File: src/rtl/hpdl1414_scanner_if.sv
// Display-side bundle of the HPDL1414 scanner: buffer read port, caret strobe and the four-chip display bus.
// The scanner uses the master modport; the buffer and display side use the slave modport.
interface hpdl1414_scanner_if;
  logic       i_enable;
  logic       o_read_enable;
  logic [3:0] o_read_address;
  logic [7:0] i_read_data;
  logic       o_caret_strobe;
  logic [6:0] o_data;
  logic [1:0] o_addr;
  logic [3:0] o_wr_n;
  logic       o_frame_done;

  modport master (
    input  i_enable, i_read_data,
    output o_read_enable, o_read_address, o_caret_strobe,
    output o_data, o_addr, o_wr_n, o_frame_done
  );

  modport slave (
    output i_enable, i_read_data,
    input  o_read_enable, o_read_address, o_caret_strobe,
    input  o_data, o_addr, o_wr_n, o_frame_done
  );
endinterface

File: src/rtl/hpdl1414_scanner.sv
// Sweeps a 16-byte display buffer into four HPDL1414 chips, one timed WR pulse per character,
// and generates a free-running caret blink square wave.
module hpdl1414_scanner #(
  parameter int SETUP_CYCLES = 2,
  parameter int WR_CYCLES    = 4,
  parameter int HOLD_CYCLES  = 2,
  parameter int FRAME_GAP    = 1000,
  parameter int BLINK_DIV    = 6000000
) (
  input  logic               i_clk,
  input  logic               i_rst,
  hpdl1414_scanner_if.master bus
);
  localparam logic [2:0] S_IDLE   = 3'd0;
  localparam logic [2:0] S_READ   = 3'd1;
  localparam logic [2:0] S_LATCH  = 3'd2;
  localparam logic [2:0] S_SETUP  = 3'd3;
  localparam logic [2:0] S_STROBE = 3'd4;
  localparam logic [2:0] S_HOLD   = 3'd5;
  localparam logic [2:0] S_GAP    = 3'd6;

  localparam int MAX_A   = (SETUP_CYCLES > WR_CYCLES) ? SETUP_CYCLES : WR_CYCLES;
  localparam int MAX_B   = (HOLD_CYCLES > FRAME_GAP) ? HOLD_CYCLES : FRAME_GAP;
  localparam int CNT_MAX = (MAX_A > MAX_B) ? MAX_A : MAX_B;
  localparam int CNT_W   = $clog2(CNT_MAX + 1);
  localparam int CARET_W = $clog2(BLINK_DIV + 1);
  localparam logic [CARET_W-1:0] CARET_LAST = CARET_W'(BLINK_DIV - 1);

  logic [2:0]         state_reg, state_next;
  logic [3:0]         pos_reg, pos_next;
  logic [CNT_W-1:0]   cnt_reg, cnt_next;
  logic               frame_done_next;
  logic               read_enable_reg;
  logic [3:0]         read_address_reg;
  logic [6:0]         data_reg;
  logic [1:0]         addr_reg;
  logic [3:0]         wr_n_reg;
  logic               frame_done_reg;
  logic [CARET_W-1:0] caret_cnt_reg;
  logic               caret_reg;

  // Printable ASCII passes, lower case folds to upper case, anything else shows as a blank.
  function automatic logic [6:0] to_glyph(input logic [7:0] b);
    if (b >= 8'h20 && b <= 8'h5F) return b[6:0];
    if (b >= 8'h61 && b <= 8'h7A) return b[6:0] - 7'h20;
    return 7'h20;
  endfunction

  always_comb begin
    state_next      = state_reg;
    pos_next        = pos_reg;
    cnt_next        = cnt_reg;
    frame_done_next = 1'b0;
    case (state_reg)
      S_IDLE: begin
        pos_next = 4'd0;
        if (bus.i_enable) state_next = S_READ;
      end
      S_READ:  state_next = S_LATCH;
      S_LATCH: begin
        state_next = S_SETUP;
        cnt_next   = CNT_W'(SETUP_CYCLES - 1);
      end
      S_SETUP: begin
        cnt_next = cnt_reg - 1'b1;
        if (cnt_reg == '0) begin
          state_next = S_STROBE;
          cnt_next   = CNT_W'(WR_CYCLES - 1);
        end
      end
      S_STROBE: begin
        cnt_next = cnt_reg - 1'b1;
        if (cnt_reg == '0) begin
          state_next = S_HOLD;
          cnt_next   = CNT_W'(HOLD_CYCLES - 1);
        end
      end
      S_HOLD: begin
        cnt_next = cnt_reg - 1'b1;
        if (cnt_reg == '0) begin
          frame_done_next = (pos_reg == 4'd15);
          // Enable is only honoured on a character boundary so WR is never cut short.
          if (!bus.i_enable) begin
            state_next = S_IDLE;
            pos_next   = 4'd0;
          end else if (pos_reg == 4'd15) begin
            state_next = S_GAP;
            pos_next   = 4'd0;
            cnt_next   = CNT_W'(FRAME_GAP - 1);
          end else begin
            state_next = S_READ;
            pos_next   = pos_reg + 4'd1;
          end
        end
      end
      S_GAP: begin
        cnt_next = cnt_reg - 1'b1;
        if (cnt_reg == '0) state_next = bus.i_enable ? S_READ : S_IDLE;
      end
      default: state_next = S_IDLE;
    endcase
  end

  // Outputs are registered from the next state so the display pins never glitch.
  always_ff @(posedge i_clk or posedge i_rst) begin
    if (i_rst) begin
      state_reg        <= S_IDLE;
      pos_reg          <= 4'd0;
      cnt_reg          <= '0;
      read_enable_reg  <= 1'b0;
      read_address_reg <= 4'd0;
      data_reg         <= 7'd0;
      addr_reg         <= 2'd0;
      wr_n_reg         <= 4'hF;
      frame_done_reg   <= 1'b0;
    end else begin
      state_reg        <= state_next;
      pos_reg          <= pos_next;
      cnt_reg          <= cnt_next;
      read_enable_reg  <= (state_next == S_READ);
      read_address_reg <= pos_next;
      wr_n_reg         <= (state_next == S_STROBE) ? ~(4'b0001 << pos_next[3:2]) : 4'hF;
      frame_done_reg   <= frame_done_next;
      if (state_next == S_LATCH) addr_reg <= 2'd3 - pos_next[1:0];
      if (state_reg == S_LATCH) data_reg <= to_glyph(bus.i_read_data);
    end
  end

  always_ff @(posedge i_clk or posedge i_rst) begin
    if (i_rst) begin
      caret_cnt_reg <= '0;
      caret_reg     <= 1'b0;
    end else if (caret_cnt_reg == CARET_LAST) begin
      caret_cnt_reg <= '0;
      caret_reg     <= ~caret_reg;
    end else begin
      caret_cnt_reg <= caret_cnt_reg + 1'b1;
    end
  end

  assign bus.o_read_enable  = read_enable_reg;
  assign bus.o_read_address = read_address_reg;
  assign bus.o_data         = data_reg;
  assign bus.o_addr         = addr_reg;
  assign bus.o_wr_n         = wr_n_reg;
  assign bus.o_frame_done   = frame_done_reg;
  assign bus.o_caret_strobe = caret_reg;
endmodule

File: src/flat_wrapper.sv
// flat-port wrapper written by rule: the top's interface ports become plain ports
module hpdl1414_scanner_flat 
#(
  parameter int SETUP_CYCLES = 2,
  parameter int WR_CYCLES    = 4,
  parameter int HOLD_CYCLES  = 2,
  parameter int FRAME_GAP    = 1000,
  parameter int BLINK_DIV    = 6000000
)
  (i_clk, i_rst, bus_i_enable, bus_i_read_data, bus_o_read_enable, bus_o_read_address, bus_o_caret_strobe, bus_o_data, bus_o_addr, bus_o_wr_n, bus_o_frame_done);
  hpdl1414_scanner_if bus_i ();
  input  logic i_clk;
  input  logic i_rst;
  input wire logic [$bits(bus_i.i_enable)-1:0] bus_i_enable;
  input wire logic [$bits(bus_i.i_read_data)-1:0] bus_i_read_data;
  output wire logic [$bits(bus_i.o_read_enable)-1:0] bus_o_read_enable;
  output wire logic [$bits(bus_i.o_read_address)-1:0] bus_o_read_address;
  output wire logic [$bits(bus_i.o_caret_strobe)-1:0] bus_o_caret_strobe;
  output wire logic [$bits(bus_i.o_data)-1:0] bus_o_data;
  output wire logic [$bits(bus_i.o_addr)-1:0] bus_o_addr;
  output wire logic [$bits(bus_i.o_wr_n)-1:0] bus_o_wr_n;
  output wire logic [$bits(bus_i.o_frame_done)-1:0] bus_o_frame_done;
  assign bus_i.i_enable = bus_i_enable;
  assign bus_i.i_read_data = bus_i_read_data;
  assign bus_o_read_enable = bus_i.o_read_enable;
  assign bus_o_read_address = bus_i.o_read_address;
  assign bus_o_caret_strobe = bus_i.o_caret_strobe;
  assign bus_o_data = bus_i.o_data;
  assign bus_o_addr = bus_i.o_addr;
  assign bus_o_wr_n = bus_i.o_wr_n;
  assign bus_o_frame_done = bus_i.o_frame_done;
  hpdl1414_scanner #(.SETUP_CYCLES(SETUP_CYCLES), .WR_CYCLES(WR_CYCLES), .HOLD_CYCLES(HOLD_CYCLES), .FRAME_GAP(FRAME_GAP), .BLINK_DIV(BLINK_DIV)) u_core (.i_clk(i_clk), .i_rst(i_rst), .bus(bus_i));
endmodule
File: config.mk
export PLATFORM = asap7
export DESIGN_NAME = hpdl1414_scanner_flat
export DESIGN_NICKNAME = d
export VERILOG_FILES = /design/src/rtl/hpdl1414_scanner_if.sv /design/src/rtl/hpdl1414_scanner.sv /design/src/flat_wrapper.sv
export SDC_FILE = /design/constraint.sdc
export NUM_CORES = 1
export LEC_CHECK = 0
export BUFFER_PORTS_ARGS = -buffer_cell BUFx2_ASAP7_75t_R
export CAP_MARGIN = 20
export CELL_PAD_IN_SITES_DETAIL_PLACEMENT = 0
export CELL_PAD_IN_SITES_GLOBAL_PLACEMENT = 1
export CORE_ASPECT_RATIO = 1.25
export CORE_MARGIN = 0.5
export CORE_UTILIZATION = 48
export CORNER = BC
export DETAILED_ROUTE_END_ITERATION = 12
export GPL_TIMING_DRIVEN = 0
export PLACE_DENSITY_LB_ADDON = 0.1
export SYNTH_ARGS = -nofsm -noshare
export SYNTH_HDL_FRONTEND = slang
export SYNTH_SLANG_ARGS = --single-unit
File: constraint.sdc
# times in ps, capacitances in fF
create_clock -name i_clk -period 250 [get_ports i_clk]
set_input_delay 25 -clock i_clk [delete_from_list [all_inputs] [get_ports i_clk]]
set_output_delay 25 -clock i_clk [all_outputs]
set_load 10 [all_outputs]
=== After elaboration in Yosys (flattened, before gate mapping) ===
Cells that the tools add are included.

* Output and inout port bits: 20
* Bits of input ports: 11
* Register bits: 56

* $lt $le $gt $ge: 4
* Eq/ne operators: 11
* Multiplexer cells: 32
* Bitwise operators: 2
* Shift operators: 1
* Reductions and logical operators: 5
* Add/subtract/negate cells: 5

{| class="wikitable"
|+ Operators by type and width
! operator !! count
|-
| $mux 10 || 5
|-
| $pmux 10 s5 || 1
|-
| $mux 7 || 4
|-
| $add 23x1->23 const B || 1
|-
| $eq 23x23->1 const B || 1
|-
| $mux 23 || 1
|-
| $mux 3 || 7
|-
| $pmux 3 s7 || 1
|-
| $le 8x7->1 const B || 2
|-
| $mux 4 || 4
|-
| $eq 3x3->1 const B || 4
|-
| $logic_not 10->1 || 1
|-
| $sub 10x1->10 const B || 1
|-
| $eq 3x2->1 const B || 3
|-
| $ge 8x6->1 const B || 1
|-
| $ge 8x7->1 const B || 1
|-
| $mux 1 || 8
|-
| $pmux 4 s2 || 1
|-
| $sub 7x6->7 const B || 1
|-
| $eq 3x1->1 const B || 2
|-
| $reduce_bool 5->1 || 1
|-
| $add 4x1->4 const B || 1
|-
| $eq 4x4->1 const B || 1
|-
| $not 4->4 || 1
|-
| 5 further kinds || 6
|}

=== Longest topological paths before layout ===
Gate-level depths: netlist (run 1).

* Depth after elaboration: 8
* Mapped depth: 7
* Gate-level depth less buffers: 6

=== Worst setup path after synthesis (run 1) ===
OpenSTA, ideal clock, no wires.

* Path kind: reg2reg
* Start point: register u_core.caret_cnt_reg[0]
* End point: register u_core.caret_cnt_reg[17]
* Data arrival time: 205.5 ps
* Clock period less this slack: 220.1 ps
* Cell stages (with the launch flop): 6
* Library setup time: 14.6 ps
* Path slack: 29.9 ps
* Buffers on the path: 0
* Data required time: 235.4 ps
* Cells stage by stage: DFFASRHQNx1 > OR5x2 > OR3x2 > OR4x2 > XOR2x2 > AND2x2

* Cells in the longest elaborated chain, start to end: 2
* Elaborated cells between the ends (all ways): 3
* Those cells by class: add/sub (1); eq/ne (1); mux (1)

{| class="wikitable"
|+ RTL lines
! element !! RTL line !! text
|-
| start, declared || hpdl1414_scanner.sv:39 || <nowiki>logic [CARET_W-1:0] caret_cnt_reg;</nowiki>
|-
| start signal, assigned || hpdl1414_scanner.sv:137 || <nowiki>caret_cnt_reg <= caret_cnt_reg + 1'b1;</nowiki>
|-
| $add 23x1->23 / $eq 23x23->1 (equally long branches) || hpdl1414_scanner.sv:137, hpdl1414_scanner.sv:133 ||
|-
| $mux 23 (*) || hpdl1414_scanner.sv:133 || <nowiki>end else if (caret_cnt_reg == CARET_LAST) begin</nowiki>
|}

Mark *: on every way between the ends. The rest lies on a longest branch, timed or not.
A chain may end at the register's enable or synchronous reset.

=== Final worst setup path (run 1) ===
* Start point: register u_core.caret_cnt_reg[0]
* End point: register u_core.caret_cnt_reg[22]

Same word-level chain as after synthesis.

==> results.sh, run 1 <==
export IMPL_netSwitchingFraction=0.439
export IMPL_worstPathRequired_ps=280
export IMPL_place_gp_congestion=0.536
export IMPL_rsz0062_at_grt="no"
export IMPL_dp_hpwl_um=515
export IMPL_clock_path_buffers=2
export IMPL_finalCriticalPeriod_ps=236
export IMPL_cts_tree="done"
export IMPL_combPwrFrac=0.527
export IMPL_slew_viol_final=0
export IMPL_p_per_area_mw_per_mm2=22200
export IMPL_grt_start_max_net_pins=40
export IMPL_path_class="reg2reg"
export IMPL_synth_warnings=1
export IMPL_critPathLaunchType="register"
export IMPL_antenna_cells=0
export IMPL_cp_arrival_ps=266
export IMPL_synth_avg_cell_area_um2=0.152
export IMPL_root_buffer="BUFx2"
export IMPL_initial_core_util=0.495
export IMPL_power_leakage_nw=24.4
export IMPL_via_per_inst=6.33
export IMPL_cts_sinks=56
export IMPL_clock_power_share=0.139
export IMPL_clk_latency_ps=43
export IMPL_drtPass1Iterations=4
export IMPL_grt_overflow=0
export IMPL_crit_fanout=7
export IMPL_grt_total_usage=0.0850
export IMPL_wire_per_inst_um=1.57
export IMPL_layout_nets=390
export IMPL_max_slew_margin=0.757
export IMPL_drive_above_1_share=0.303
export IMPL_first_iter_violations=52
export IMPL_worst_pin_slew_ps=77.7
export IMPL_period_share=0.943
export IMPL_ios=31
export IMPL_finalHoldViolCount=0
export IMPL_final_util=0.593
export IMPL_ys_seq_elements=56
export IMPL_dieArea_um2=108
export IMPL_fin_setup_tns_ps=0
export IMPL_grt_pass1_wl_um=1200
export IMPL_cp_buffers_inverters=0
export IMPL_synth_seq_area_share=0.503
export IMPL_row_count=38
export IMPL_cp_end_kind="register"
export IMPL_internal_power_w=0.000631
export IMPL_yosys_top_cells_area="DFFASRHQNx1, AND3x1, INVx1, AO21x1, OR3x1"
export IMPL_ir_drop_v=0.00522
export IMPL_syn2layout_area_growth_pct=19.9
export IMPL_grt_pass1_vias=2680
export IMPL_chipWidth_um=9.39
export IMPL_final_antenna_net_count=0
export IMPL_critical_path_top_delay_family="simple AND/OR/NAND/NOR gates"
export IMPL_die_h_um=11.5
export IMPL_slowest_delay_ps=59
export IMPL_synth_area_um2=42.2
export IMPL_largest_reg_flops=23
export IMPL_hold_path_class="in2reg"
export IMPL_synth_top_cell_area_share=0.503
export IMPL_cts_clk_slew_worst_paths_ps=34
export IMPL_cts_buffers=5
export IMPL_seqPwrFrac=0.334
export IMPL_yosysTopAreaCell="DFFASRHQNx1"
export IMPL_fmax_mhz=4240
export IMPL_vias=2885
export IMPL_htree_levels=2
export IMPL_wl_um=716
export IMPL_power_switching_w=0.000493
export IMPL_max_cap_violations=0
export IMPL_portBuffers=29
export IMPL_coreArea_um2=85.3
export IMPL_cp_cell_sequence="OR5x2, OR3x2, OR4x2, OAI21x1, AND3x2"
export IMPL_synthCells=278
export IMPL_ys_types=35
export IMPL_run_status="completed"
export IMPL_worst_path_max_delay_cell="DFFASRHQNx1"
export IMPL_final_setup_skew_ps=4.44
export IMPL_drcViolationCount=0
export IMPL_final_setup_viol_count=0
-- power groups by stage --
stage | Clock (W) | Combinational [W] | Sequential [W]
global route | 0.000169 | 0.000612 | 0.000379
detailed placement | 0 | 0.000585 | 0.000385
CTS | 0.000161 | 0.000590 | 0.000376
finish | 0.000156 | 0.000592 | 0.000375
floorplan | 0 | 0.000509 | 0.000379
global placement | 0 | 0.000582 | 0.000385
-- worst min-delay path, cell delays in order --
cell and delay (ps):
BUFx2 12, AND3x1 13, AO21x1 14
-- cells by family (layout without fill, tap and decap cells) --
| family | count (synthesis) | in the layout | synth area share |
|---|---|---|---|
| AOI/OAI and AO/OA | 59 | 59 | 0.154 |
| xor gates and xnor gates | 14 | 14 | 0.0532 |
| adders and majority gates | 2 | 2 | 0.00622 |
| buffers and inverters | 43 | 90 | 0.0508 |
| DFF | 56 | 56 | 0.503 |
| other | 1 | 56 | 0.00104 |
| and+or+nand+nor | 103 | 103 | 0.232 |
-- path summary, 6_finish.rpt --
check | start | end | slack, ps | depth (start not counted)
setup / recovery | u_core.caret_cnt_reg[0]$_DFF_PP0_ | u_core.caret_cnt_reg[22]$_DFF_PP0_ | 14 | 5
hold / removal | bus_i_read_data[6] | u_core.bus.o_data[6]$_DFFE_PP0P_ | 4 | 3
setup reg to reg | u_core.caret_cnt_reg[0]$_DFF_PP0_ | u_core.caret_cnt_reg[22]$_DFF_PP0_ | 14 | 5
hold reg to reg | u_core.bus.o_data[5]$_DFFE_PP0P_ | u_core.bus.o_data[5]$_DFFE_PP0P_ | 40 | 1
max in group asynchronous | i_rst | u_core.bus.o_wr_n[1]$_DFF_PP1_ | 151 | 5
min in group asynchronous | i_rst | u_core.cnt_reg[2]$_DFFE_PP0P_ | 12 | 4
-- synthesized netlist by cell type, drive strengths merged --
cell type	n
AO22	6
AOI22	1
AND5	3
AOI21	7
INV	35
AO32	4
OAI21	9
OA211	7
NOR2	10
OR2	8
DFFASRHQN	56
AO221	2
OR3	18
NAND2	12
XNOR2	7
MAJ	2
XOR2	7
OR5	3
AO21	15
BUF	8
TIEHI	1
OA21	8
AND3	23
OR4	9
AND2	11
AND4	6
-- placed cells by master (no fill, tap or decap), drive strengths merged --
cell,netlist,layout
XNOR2,7,7
AOI22,1,1
AO32,4,4
OA211,7,7
TIEHI,1,56
OAI21,9,9
DFFASRHQN,56,56
AO21,15,15
NAND2,12,12
OR3,18,18
OR5,3,3
AOI21,7,7
AO22,6,6
BUF,8,55
INV,35,35
AND2,11,11
AND4,6,6
AND5,3,3
OA21,8,8
XOR2,7,7
OR2,8,8
OR4,9,9
MAJ,2,2
AO221,2,2
AND3,23,23
NOR2,10,10
-- layout make-up --
class                   instances  area (um2)
plain buffers                   8       0.598
clock buffers                   8       0.685
fillers                       489        34.7
inverters                      35        1.56
multi-input cells             178        18.8
flip-flops and latches         56        21.2
well taps                      76        2.22
tie cells                      56        2.45
repair buffers                 39        3.09
-- stage by stage --
stage          cell area (um2)  cells  worst slack [ps]  power, W  hold slack (ps)
2_1_floorplan             44.6    333              29.9  0.000888             26.9
3_3_place_gp              48.9    438              21.4  0.000966             39.4
3_5_place_dp              49.3    439              19.9  0.000970             39.1
4_1_cts                   50.5    455              15.0   0.00113             2.08
5_1_grt                   50.6    456              10.2   0.00116            0.578
6_report                  50.6    456              14.2   0.00112             4.49
-- repair_timing --
| item | in CTS | in global routing |
|---|---|---|
| hold endpoints to repair | 23 | 1 |
| setup buffers | 0 | 0 |
| gates resized for setup | 0 | 0 |
| hold buffers | 8 | 1 |
| endpoints found under the setup margin | 0 | 0 |
-- metal layers --
metal	vias up	wire length (um)	global-route usage
M1	1111	-	-
M4	37	28	0.0184
M6	0	0	0
M5	0	26	0.0295
M2	1640	267	0.182
M7	-	0	0
M3	97	394	0.183
Note: power is estimated with default switching activity, not from simulation.
==> run 2: changes to the inputs <==
--- a/config.mk
+++ b/config.mk
@@ -7,15 +7,13 @@
 export LEC_CHECK = 0
 export BUFFER_PORTS_ARGS = -buffer_cell BUFx2_ASAP7_75t_R
 export CAP_MARGIN = 20
-export CELL_PAD_IN_SITES_DETAIL_PLACEMENT = 0
-export CELL_PAD_IN_SITES_GLOBAL_PLACEMENT = 1
 export CORE_ASPECT_RATIO = 1.25
 export CORE_MARGIN = 0.5
-export CORE_UTILIZATION = 48
+export CORE_UTILIZATION = 50
 export CORNER = BC
 export DETAILED_ROUTE_END_ITERATION = 12
 export GPL_TIMING_DRIVEN = 0
-export PLACE_DENSITY_LB_ADDON = 0.1
+export PLACE_DENSITY = 0.71
 export SYNTH_ARGS = -nofsm -noshare
 export SYNTH_HDL_FRONTEND = slang
 export SYNTH_SLANG_ARGS = --single-unit
==> run 2 against run 1 <==
Compared with the run above:
- global-route usage increased by 0.089 points
- combinational power is 0.7% lower
- cell count fell by 0.88%
- sequential cell count stayed put
- non-clock buffer count is 2 lower
- power is 0.48% lower
- sequential share of layout area up 0.17 points
- via count is 1.1% higher
- critical path type unchanged
- highest routed layer unchanged
==> results.sh, run 2 (synthesis results as in run 1) <==
export IMPL_finalHoldViolCount=0
export IMPL_drcViolationCount=0
export IMPL_num_fill_cells=434
export IMPL_finalCriticalPeriod_ps=235
export IMPL_final_setup_viol_count=0
export IMPL_final_cell_mix="DFFASRHQNx1, TIEHIx1, BUFx2"
export IMPL_dr_wl_m4_um=34
export IMPL_period_share=0.938
export IMPL_critPathLaunchType="register"
export IMPL_via_per_inst=6.46
export IMPL_chipWidth_um=9.22
export IMPL_cts_buffers=5
export IMPL_coreArea_um2=81.5
export IMPL_grt_total_usage=0.0859
export IMPL_combPwrFrac=0.526
export IMPL_drtPass1Iterations=4
export IMPL_grt_pass1_wl_um=1150
export IMPL_power_switching_w=0.000488
export IMPL_finalNonFillerCells=452
export IMPL_cp_arrival_ps=265
export IMPL_fmax_mhz=4260
export IMPL_worstPathRequired_ps=281
export IMPL_crit_fanout=7
export IMPL_vias=2918
export IMPL_htree_levels=2
export IMPL_netSwitchingFraction=0.437
export IMPL_largest_reg_flops=23
export IMPL_run_status="completed"
export IMPL_root_buffer="BUFx2"
export IMPL_wl_m3_um=379
export IMPL_internal_power_w=0.000630
export IMPL_postCtsSetupBuffers=0
export IMPL_ir_drop_v=0.00482
export IMPL_slew_viol_final=0
export IMPL_row_count=37
export IMPL_wire_per_inst_um=1.54
export IMPL_drive_above_1_share=0.299
export IMPL_cts_sinks=56
export IMPL_multi_input_area_um2=18.8
export IMPL_grt_overflow=0
export IMPL_clk_latency_ps=43
export IMPL_max_cap_violations=0
export IMPL_placedCellCount=437
export IMPL_power_leakage_nw=24.3
export IMPL_antenna_cells=0
export IMPL_cts_tree="done"
export IMPL_hold_path_class="in2async"
export IMPL_initial_core_util=0.518
export IMPL_die_h_um=11.3
export IMPL_clock_power_share=0.138
export IMPL_dieArea_um2=104
export IMPL_fin_setup_tns_ps=0
export IMPL_worst_pin_slew_ps=66.9
export IMPL_rr_worst_depth=5
export IMPL_final_setup_skew_ps=5.12
export IMPL_final_util=0.619
export IMPL_first_iter_violations=33
export IMPL_rsz0062_at_grt="no"
export IMPL_dp_hpwl_um=508
export IMPL_ios=31
export IMPL_drt_m2_wl_um=256
export IMPL_seqPwrFrac=0.336
export IMPL_max_slew_margin=0.791
export IMPL_place_gp_congestion=0.527
export IMPL_grt_pass1_vias=2689
export IMPL_portBuffers=29
export IMPL_p_per_area_mw_per_mm2=22200
export IMPL_cts_resized=0
export IMPL_wl_um=694
export IMPL_clock_path_buffers=2
export IMPL_cp_end_kind="register"
export IMPL_final_antenna_net_count=0
export IMPL_grt_start_max_net_pins=38
export IMPL_regArea_um2=21.2
export IMPL_path_class="reg2reg"
export IMPL_layout_nets=388
export IMPL_syn2layout_area_growth_pct=19.5
export IMPL_cts_clk_slew_worst_paths_ps=33
[run 2: area by class of cell]
type                    count  share of cell area
clock buffers               8              0.0136
repair buffers             37              0.0584
flip-flops and latches     56               0.421
well taps                  74              0.0428
tie cells                  56              0.0486
multi-input cells         178               0.373
inverters                  35              0.0310
plain buffers               8              0.0119
[run 2: metal layers]
| metal | vias to the layer above | part of all wire | track usage |
|---|---|---|---|
| M1 | 1107 | - | - |
| M2 | 1656 | 0.37 | 0.179 |
| M3 | 120 | 0.55 | 0.192 |
| M4 | 35 | 0.049 | 0.0183 |
| M5 | 0 | 0.036 | 0.0294 |
| M6 | 0 | 0 | 0 |
| M7 | - | 0 | 0 |
[run 2: per-stage QoR]
step           power (W)  area, um2  setup WS, ps  hold WS (ps)
4_1_cts          0.00112       50.4          16.2          2.28
3_3_place_gp    0.000964       48.9          21.9          39.1
3_5_place_dp    0.000969       49.2          21.2          39.8
6_report         0.00112       50.4          15.5          2.04
2_1_floorplan   0.000888       44.6          29.9          26.9
5_1_grt          0.00116       50.4          10.2         0.484
[run 2: critical path, stage by stage (launching register included)]
cell	delay, ps
DFFASRHQNx1	59
OR5x2	49
OR3x2	36
OR4x2	38
XOR2x2	26
AND2x2	14
[run 2: what timing repair did]
action	4_1_cts	5_1_grt
hold endpoints to repair	25	0
hold buffers	7	0
endpoints found under the setup margin	0	0
[run 2: final timing paths]
| kind | from | to | slack, ps |
|---|---|---|---|
| min in group i_clk | bus_i_read_data[4] | u_core.bus.o_data[4]$_DFFE_PP0P_ | 5 |
| min | i_rst | u_core.caret_cnt_reg[1]$_DFF_PP0_ | 2 |
| min reg2reg | u_core.bus.o_data[5]$_DFFE_PP0P_ | u_core.bus.o_data[5]$_DFFE_PP0P_ | 40 |
| max reg2reg | u_core.caret_cnt_reg[0]$_DFF_PP0_ | u_core.caret_cnt_reg[17]$_DFF_PP0_ | 15 |
| max in group asynchronous | i_rst | u_core.bus.o_wr_n[1]$_DFF_PP1_ | 177 |
| max | u_core.caret_cnt_reg[0]$_DFF_PP0_ | u_core.caret_cnt_reg[17]$_DFF_PP0_ | 15 |
[run 2: power groups by stage]
stage	clock network, W	registers [W]	logic [W]
6_report	0.000155	0.000375	0.000588
5_1_grt	0.000165	0.000380	0.000613
4_1_cts	0.000158	0.000376	0.000588
3_5_place_dp	0	0.000384	0.000585
3_3_place_gp	0	0.000384	0.000579
2_1_floorplan	0	0.000379	0.000509
==> run 3: changes to the inputs <==
==> constraint.sdc (replaced) <==
# times in ps, capacitances in fF
create_clock -name i_clk -period 250 [get_ports i_clk]
set_input_delay 12.5 -clock i_clk [delete_from_list [all_inputs] [get_ports i_clk]]
set_output_delay 12.5 -clock i_clk [all_outputs]
set_load 10 [all_outputs]
==> run 3 against run 2 <==
Compared with the run above:
- worst setup slack better by 0.62 ps
- sequential cell count is the same
- clock skew is 0.20 ps higher
- sequential power about the same
- die area unchanged
- via count increased by 2.1%
- worst hold slack gained 3.1 ps
- core utilization rose by 0.89 points
- largest cell class unchanged
==> results.sh, run 3 (synthesis results as in run 1) <==
export IMPL_run_status="completed"
export IMPL_cts_resized=0
export IMPL_fin_setup_tns_ps=0
export IMPL_largest_reg_flops=23
export IMPL_rsz0062_at_grt="no"
export IMPL_num_fill_cells=425
export IMPL_path_class="reg2reg"
export IMPL_max_cap_violations=0
export IMPL_finalNonFillerCells=462
export IMPL_cp_end_kind="register"
export IMPL_hold_path_class="in2reg"
export IMPL_final_common_cell="BUFx2"
export IMPL_die_h_um=11.3
export IMPL_wire_per_inst_um=1.54
export IMPL_cts_buffers=5
export IMPL_rr_startpoint="u_core.caret_cnt_reg[0]$_DFF_PP0_"
export IMPL_final_cell_mix="BUFx2, DFFASRHQNx1, TIEHIx1"
export IMPL_crit_fanout=7
export IMPL_syn2layout_area_growth_pct=21.2
export IMPL_root_buffer="BUFx2"
export IMPL_worst_pin_slew_ps=66.4
export IMPL_grt_pass1_wl_um=1180
export IMPL_ir_drop_v=0.00483
export IMPL_ios=31
export IMPL_period_share=0.936
export IMPL_cts_clk_slew_worst_paths_ps=33
export IMPL_final_antenna_net_count=0
export IMPL_drtPass1Iterations=4
export IMPL_htree_levels=2
export IMPL_cts_tree="done"
export IMPL_rr_worst_depth=5
export IMPL_timing_hold_ws_ps=5.10
export IMPL_cp_startpoint="u_core.caret_cnt_reg[0]$_DFF_PP0_"
export IMPL_finalCriticalPeriod_ps=234
export IMPL_row_count=37
export IMPL_p_per_area_mw_per_mm2=22000
export IMPL_worstPathRequired_ps=281
export IMPL_first_iter_violations=25
export IMPL_portBuffers=29
export IMPL_drcViolationCount=0
export IMPL_final_setup_skew_ps=5.32
export IMPL_dp_hpwl_um=508
export IMPL_r2r_end="u_core.caret_cnt_reg[17]$_DFF_PP0_"
export IMPL_finalHoldViolCount=0
export IMPL_via_per_inst=6.45
export IMPL_power_leakage_nw=24.7
export IMPL_r2r_slack_ps=16
export IMPL_fmax_mhz=4280
export IMPL_grt_start_max_net_pins=38
export IMPL_place_gp_congestion=0.527
export IMPL_grt_total_usage=0.0874
export IMPL_slew_viol_final=0
export IMPL_holdPathStages=4
export IMPL_final_setup_viol_count=0
export IMPL_max_slew_margin=0.793
export IMPL_initial_core_util=0.518
export IMPL_worst_hold_startpoint="bus_i_read_data[4]"
export IMPL_critPathLaunchType="register"
export IMPL_grt_overflow=0
export IMPL_placedCellCount=437
export IMPL_drive_above_1_share=0.317
export IMPL_holdPathEnd="u_core.bus.o_data[4]$_DFFE_PP0P_"
export IMPL_wl_um=712
export IMPL_dieArea_um2=104
export IMPL_antenna_cells=0
export IMPL_cp_arrival_ps=265
export IMPL_pre_cts_slack_ps=21.2
export IMPL_cts_sinks=56
export IMPL_setup_ws_ps=16.1
export IMPL_clock_path_buffers=2
export IMPL_vias=2978
export IMPL_grt_pass1_vias=2746
export IMPL_final_util=0.628
export IMPL_chipWidth_um=9.22
export IMPL_coreArea_um2=81.5
export IMPL_layout_nets=398
export IMPL_clk_latency_ps=43
-- run 3: cell count changes in the layout (fill, tap and decap cells not counted), sizes merged --
cell,before,now
BUF,53,63
-- run 3: where the power goes --
part           leakage, nW  internal [W]  switching (W)
clock                0.457     0.0000555      0.0000987
sequential            6.06      0.000335      0.0000401
combinational         18.2      0.000242       0.000351
total                 24.7      0.000633       0.000490
-- run 3: worst max-delay path by stage --
stage	to	slack [ps]	cells past startpoint
3_5_place_dp	u_core.caret_cnt_reg[17]$_DFF_PP0_	21	5
3_3_place_gp	u_core.caret_cnt_reg[17]$_DFF_PP0_	22	5
5_1_grt	u_core.caret_cnt_reg[17]$_DFF_PP0_	10	5
6_report	u_core.caret_cnt_reg[17]$_DFF_PP0_	16	5
2_1_floorplan	u_core.caret_cnt_reg[17]$_DFF_PP0_	30	5
4_1_cts	u_core.caret_cnt_reg[17]$_DFF_PP0_	16	5
-- run 3: area by class of cell --
type                       instances  area, um2  share of cell area
sequential                        56       21.2               0.415
clock buffer                       8      0.685              0.0134
inverter                          35       1.56              0.0305
tap                               74       2.16              0.0422
tie                               56       2.45              0.0479
multi-input combinational        178       18.8               0.367
buffer                             8      0.598              0.0117
timing repair buffer              47       3.67              0.0719
-- run 3: timing repair --
item                                   CTS  global route
endpoints found under the hold margin   29             2
hold buffers                            16             1
setup buffers                            0             0
-- run 3: through the flow --
step | area, um2 | total power, W
2_1_floorplan | 44.6 | 0.000888
3_3_place_gp | 48.9 | 0.000964
3_5_place_dp | 49.2 | 0.000969
4_1_cts | 51.1 | 0.00113
5_1_grt | 51.1 | 0.00116
6_report | 51.1 | 0.00112
-- run 3: worst max-delay path, stage by stage, from the launching register on --
cell         delay (ps)
DFFASRHQNx1          59
OR5x2                48
OR3x2                36
OR4x2                38
XOR2x2               26
AND2x2               14
-- run 3: routing by layer --
metal	track usage	routed length, um	vias up
M1	-	-	1127
M2	0.181	255	1679
M3	0.197	394	138
M4	0.0183	39	34
M5	0.0286	23	0
M6	0	0	0
M7	0	0	-
